==> src/rtl/mc_fetch_unit.sv <==
// mc_fetch_unit: PC / IR / MDR / ALUOut register stage of the multicycle MIPS datapath.
// Optional PC alignment trap is built when the macro PC_ALIGN_CHECK_EN is defined.
module mc_fetch_unit #(
  parameter logic [31:0] RESET_PC = 32'h0000_0000
) (
  input  logic        clk,
  input  logic        reset,
  input  logic        pcwrite,
  input  logic        branch,
  input  logic        zero,
  input  logic [1:0]  pcsrc,
  input  logic        IorD,
  input  logic        IRwrite,
  input  logic [31:0] aluresult,
  input  logic [31:0] readdata,
  output logic [31:0] adr,
  output logic [31:0] instr,
  output logic [5:0]  op,
  output logic [5:0]  funct,
  output logic [31:0] data,
  output logic [31:0] aluout,
  output logic [31:0] pc,
  output logic        pcen,
  output logic [31:0] icount,
  output logic        misalign
);

  logic [31:0] pc_r;
  logic [31:0] instr_r;
  logic [31:0] data_r;
  logic [31:0] aluout_r;
  logic [31:0] icount_r;
  logic [31:0] jump_target_s;
  logic [31:0] pc_src_s;
  logic        pcen_s;
  logic        pc_sel_ok_s;
  logic        pc_load_s;

  // Effective PC enable and next-PC source; the jump target uses the pre-edge pc/instr
  always_comb begin
    pcen_s        = pcwrite | (branch & zero);
    jump_target_s = {pc_r[31:28], instr_r[25:0], 2'b00};
    pc_src_s      = pc_r;
    pc_sel_ok_s   = 1'b0;
    case (pcsrc)
      2'b00: begin
        pc_src_s    = aluresult;
        pc_sel_ok_s = 1'b1;
      end
      2'b01: begin
        pc_src_s    = aluout_r;
        pc_sel_ok_s = 1'b1;
      end
      2'b10: begin
        pc_src_s    = jump_target_s;
        pc_sel_ok_s = 1'b1;
      end
      default: begin
        pc_src_s    = pc_r;
        pc_sel_ok_s = 1'b0;
      end
    endcase
  end

`ifdef PC_ALIGN_CHECK_EN
  logic misalign_r;
  logic bad_align_s;

  // Alignment screen: a misaligned load, or any load after a trap, never reaches pc
  always_comb begin
    bad_align_s = (pc_src_s[1:0] != 2'b00);
    if (misalign_r || bad_align_s) begin
      pc_load_s = 1'b0;
    end else begin
      pc_load_s = pcen_s & pc_sel_ok_s;
    end
  end

  // Sticky trap flag, cleared only by reset
  always_ff @(posedge clk) begin
    if (reset) begin
      misalign_r <= 1'b0;
    end else if (pcen_s && pc_sel_ok_s && bad_align_s) begin
      misalign_r <= 1'b1;
    end else begin
      misalign_r <= misalign_r;
    end
  end

  assign misalign = misalign_r;
`else
  // Without the trap every selected, enabled load is taken
  always_comb begin
    pc_load_s = pcen_s & pc_sel_ok_s;
  end

  assign misalign = 1'b0;
`endif

  // Architectural registers; reset overrides every enable
  always_ff @(posedge clk) begin
    if (reset) begin
      pc_r     <= RESET_PC;
      instr_r  <= 32'h0000_0000;
      data_r   <= 32'h0000_0000;
      aluout_r <= 32'h0000_0000;
      icount_r <= 32'h0000_0000;
    end else begin
      if (pc_load_s) begin
        pc_r <= pc_src_s;
      end
      if (IRwrite) begin
        instr_r  <= readdata;
        icount_r <= icount_r + 32'd1;
      end
      data_r   <= readdata;
      aluout_r <= aluresult;
    end
  end

  assign adr    = IorD ? aluout_r : pc_r;
  assign instr  = instr_r;
  assign op     = instr_r[31:26];
  assign funct  = instr_r[5:0];
  assign data   = data_r;
  assign aluout = aluout_r;
  assign pc     = pc_r;
  assign pcen   = pcen_s;
  assign icount = icount_r;

endmodule

==> config.mk <==
export PLATFORM = asap7
export DESIGN_NAME = mc_fetch_unit
export DESIGN_NICKNAME = d
export VERILOG_FILES = /design/src/rtl/mc_fetch_unit.sv
export SDC_FILE = /design/constraint.sdc
export NUM_CORES = 1
export LEC_CHECK = 0
export BUFFER_PORTS_ARGS = -buffer_cell BUFx3_ASAP7_75t_R
export CAP_MARGIN = 30
export CORE_MARGIN = 1.2
export CORE_UTILIZATION = 53
export CORNER = WC
export DETAILED_ROUTE_END_ITERATION = 8
export GPL_ROUTABILITY_DRIVEN = 0
export PLACE_DENSITY = 0.84
export SLEW_MARGIN = 20
export SYNTH_ARGS = -nofsm -noshare
export SYNTH_HDL_FRONTEND = slang
export SYNTH_SLANG_ARGS = --single-unit
export TNS_END_PERCENT = 30
==> constraint.sdc <==
# times in ps, capacitances in fF
create_clock -name clk -period 610 [get_ports clk]
set_clock_uncertainty 15 [all_clocks]
set_input_delay 122 -clock clk [delete_from_list [all_inputs] [get_ports clk]]
set_output_delay 122 -clock clk [all_outputs]
set_load 0.5 [all_outputs]
### Word level (Yosys, flattened, before mapping)

Cells that the tools add are included.

* flip-flop bits (word level): 160
* bits of input ports: 73

* multiplexer cells: 3
* reduce and logical (&&, ||, !) cells: 6
* add/sub/neg operators: 1
* bitwise gates (word level): 4
* equality and inequality tests: 2

Operators by type and width (count)
* case mux 32 bit (3 select lines): 1
* adder 32 x 1 -> 32 bit (second input constant): 1
* 2-to-1 mux 32 bit: 1
* AND reduction 3 bit: 1
* nonzero test 3 bit: 1
* OR reduction 3 bit: 1
* AND 1 bit: 2
* == test 2 x 1 -> 1 bit (second input constant): 1
* == test 2 bit (second input constant): 1
* zero test 2 bit: 1
* AND reduction 2 bit: 1
* nonzero test 2 bit: 1
* 2-to-1 mux 1 bit: 1
* inverter 1 bit: 1
* bitwise OR 1 bit: 1

### Logic depth before layout (Yosys ltp)

* depth after elaboration: 5
* depth in mapped cells: 7

### Least setup slack after synthesis

Ideal clock, no wire load.

* path type: register to register
* start: reg icount_r[3], in the netlist icount[3]
* end: reg icount_r[23], in the netlist icount[23]
* cell stages (with the launch flop): 7
* buffers on the path: 1
* period minus slack after synthesis: 453.7 ps
* path slack: 156.3 ps
* arrival time: 411.0 ps
* cells stage by stage: DFFHQNx1 OR4x2 OR4x1 BUFx6f OR5x1 XNOR2x1 AND2x4

* word-level cells in the longest chain between the ends: 1

Ends and longest elaborated chain
* start: declaration: RTL line 32 `logic [31:0] icount_r;`
* start signal: assignment: RTL line 114 `icount_r <= icount_r + 32'd1;`
* adder 32 x 1 -> 32 bit: RTL line 114

Every way passes these cells.
A chain may end at the register's enable or synchronous reset.

### Worst setup path in the final report

* start: in IorD
* end: out adr[19]

* word-level cells in the longest chain between the ends: 1

Ends and longest elaborated chain
* start: declaration: RTL line 12 `input logic IorD,`
* 2-to-1 mux 32 bit: RTL line 121 `assign adr = IorD ? aluout_r : pc_r;`
* end: declaration: RTL line 16 `output logic [31:0] adr,`

Every way passes these cells.

==> reports/qor.txt <==
Status -> finished clean
Synth Register Bits -> 160
Final ANT Viol Nets -> 0
Antenna Diode Count -> 0
Synthesis Warnings -> 1
Port bufs -> 277
Cells after DPL -> 1238
Top-area cell type share of the netlist area -> 0.415
DRC errors left -> 0
Max VDD drop -> 0.00184 V
Total setup buffers inserted after CTS -> 0
Starting DRC count in detailed routing -> 223
Cells after Synth -> 949
Post-DP HPWL -> 1.96 mm
Sink Count -> 160
Leak pwr -> 1890 nW
Syn Std Cell Area -> 112 sq um
TritonCTS clock tree -> built
Complex-gate fraction of the synthesized area -> 0.155
WP data arrival -> 361 ps
Worst-Margin Slew -> 227 ps
Clk root buf -> BUFx4
Final wirelength -> 2.48 mm
Avg Inst Size Synth -> 0.118 sq um
Power, Total -> 0.000583 W
Post-synthesis xor/xnor area fraction -> 0.0299
Max frequency -> 2010 MHz
FILL cells -> 1079
Post-CTS Hold Fix Bufs -> 0
Initial Util -> 0.542
Fin cells -> 1270
Die Y -> 17.0 um
Final hold vios -> 0
First-pass GRT wire length -> 3.82 mm
Pre-antenna DRT Iters -> 3
Hold Path Class -> in2reg
Mapped Nets -> 1022
Largest net degree at the start of global routing -> 59
WL/cell -> 1.95 um
Fin nets -> 1224
Core area -> 207 sq um
Post-CTS sizing -> 0
Final period utilization -> 0.816
Final instance area -> 139 sq um
Setup_tns -> 0 ps
Slew Viols, Final -> 0
Adder-Cell Fraction of Synth Area -> 0
Clock transition at the registers of the reported paths -> 26 ps
Minimum clock period -> 498 ps
Largest area contributor in the netlist -> DFFHQNx1
Synth unique cells -> 23
Simple-gate area share of the yosys netlist -> 0.264
Worst skew pair latency -> 124 ps
Row count -> 53
IO Pins -> 279
Chip width -> 17.0 um
Area post-placement -> 133 sq um
Max_slew headroom -> 0.290
Req. time, crit path -> 473 ps
CTS H-tree depth -> 4
Setup violators final -> 0
Global Route Usage Sum -> 0.103
Gr ovfl total -> 0
Max Cap Viol -> 0
CP endpoint kind -> primary output
CP Class -> in2out
Area growth from synthesis to layout -> 23.5%
Total CTS buffers -> 17
Vias in the first global route -> 7589
Vias per cell -> 6.48
Clock Path Buffers -> 2
Power Density -> 4200 nW/um^2
Crit-path max FO -> 27
Layout cell share with drive strength beyond 1 -> 0.426
Startpoint types -> input port
Post-synthesis sequential area ratio -> 0.415
RSZ-0062 raised after global routing -> no
Top cells by area, synth -> DFFHQNx1, NAND2x1, BUFx2, INVx1, AND2x2
Via count -> 8235
Largest family of logic cells by synthesized area -> simple AND/OR/NAND/NOR gates
Die footprint -> 288 sq um
Reg2Reg Setup Slack -> 122 ps
## through the flow
step           utilization  hold slack [ps]  worst slack [ps]
2_1_floorplan            -             67.5               156
3_3_place_gp         0.643             70.8               118
3_5_place_dp         0.643             71.4               113
4_1_cts              0.670             7.59               115
5_1_grt              0.670             2.55               101
6_report             0.670             10.8               112
## worst max-delay path, stage by stage
cell     delay, ps
BUFx3           64
BUFx3           84
NAND2x1         24
OA21x2          31
BUFx3           27
## final cells by class
cell class / instances / area [sq um] / area share
multi-input combinational: 515 / 50.5 / 0.364
sequential: 160 / 46.7 / 0.336
timing repair buffer: 289 / 25.4 / 0.183
inverter: 167 / 7.41 / 0.0534
clock buffer: 24 / 4.68 / 0.0337
tap: 106 / 3.09 / 0.0223
clock inverter: 8 / 0.962 / 0.00694
tie: 1 / 0.0437 / 0.000315
## synth_stat cells, drive strengths merged
cell type  count
AND2          84
AND3          12
AO21          58
AOI21         27
AOI211         4
BUF          106
DFFHQN       160
INV          167
NAND2        151
OA21          32
OA211         38
OAI21          7
OR2            1
OR3           51
OR4           20
OR5           10
TIELO          1
XNOR2         20
## routing by layer
layer,up-vias,GRT usage,wire length (um)
M1,3314,-,-
M2,4183,0.227,898
M3,569,0.196,1130
M4,169,0.0473,313
M5,0,0.0380,139
M6,0,0,0
M7,-,0,0
## path summary, 6_finish.rpt
check                                       startpoint                       to  cells past startpoint
worst max-delay path                              IorD                  adr[19]                      5
worst min-delay path                      readdata[30]      data[30]$_SDFF_PP0_                      2
worst max register to register  icount[3]$_SDFFE_PP0P_  icount[13]$_SDFFE_PP0P_                      5
worst min register to register     pc[31]$_SDFFE_PP0P_      pc[31]$_SDFFE_PP0P_                      1
## kinds of logic (layout without fill, tap and decap cells)
| logic type | count (synthesis) | in the layout |
|---|---|---|
| AOI/OAI and AO/OA | 166 | 166 |
| xor gates and xnor gates | 20 | 20 |
| buffers and inverters | 273 | 488 |
| DFF | 160 | 160 |
| other | 1 | 1 |
| and+or+nand+nor | 329 | 329 |
## sequential cells by signal, summed over array words and instances (netlist names)
| signal | flops |
|---|---|
| icount | 32 |
| pc | 32 |
| instr | 32 |
| aluout | 32 |
| data | 32 |
## layout by cell type, fill, tap and decap left out, types with 3 or more instances in the layout
master,n
BUFx3,280
INVx1,163
DFFHQNx1,160
NAND2x1,151
AND2x2,80
AO21x1,57
OR3x1,51
OA211x2,38
OA21x2,32
AOI21x1,27
BUFx10,18
OR4x1,17
OR5x1,10
AND3x1,10
XNOR2x1,10
XNOR2x2,10
OAI21x1,7
BUFx2,5
AOI211x1,4
INVx3,4
AND2x4,4
BUFx4f,4
OR4x2,3
INVx5,3
BUFx6f,3
## where the power goes
group | total [W] | internal [W] | switching, W
Sequential | 0.000264 | 0.000256 | 0.00000723
Clock | 0.000225 | 0.000129 | 0.0000955
Combinational | 0.0000946 | 0.0000526 | 0.0000406
Total | 0.000583 | 0.000438 | 0.000143
(Power assumes the default switching activity.)
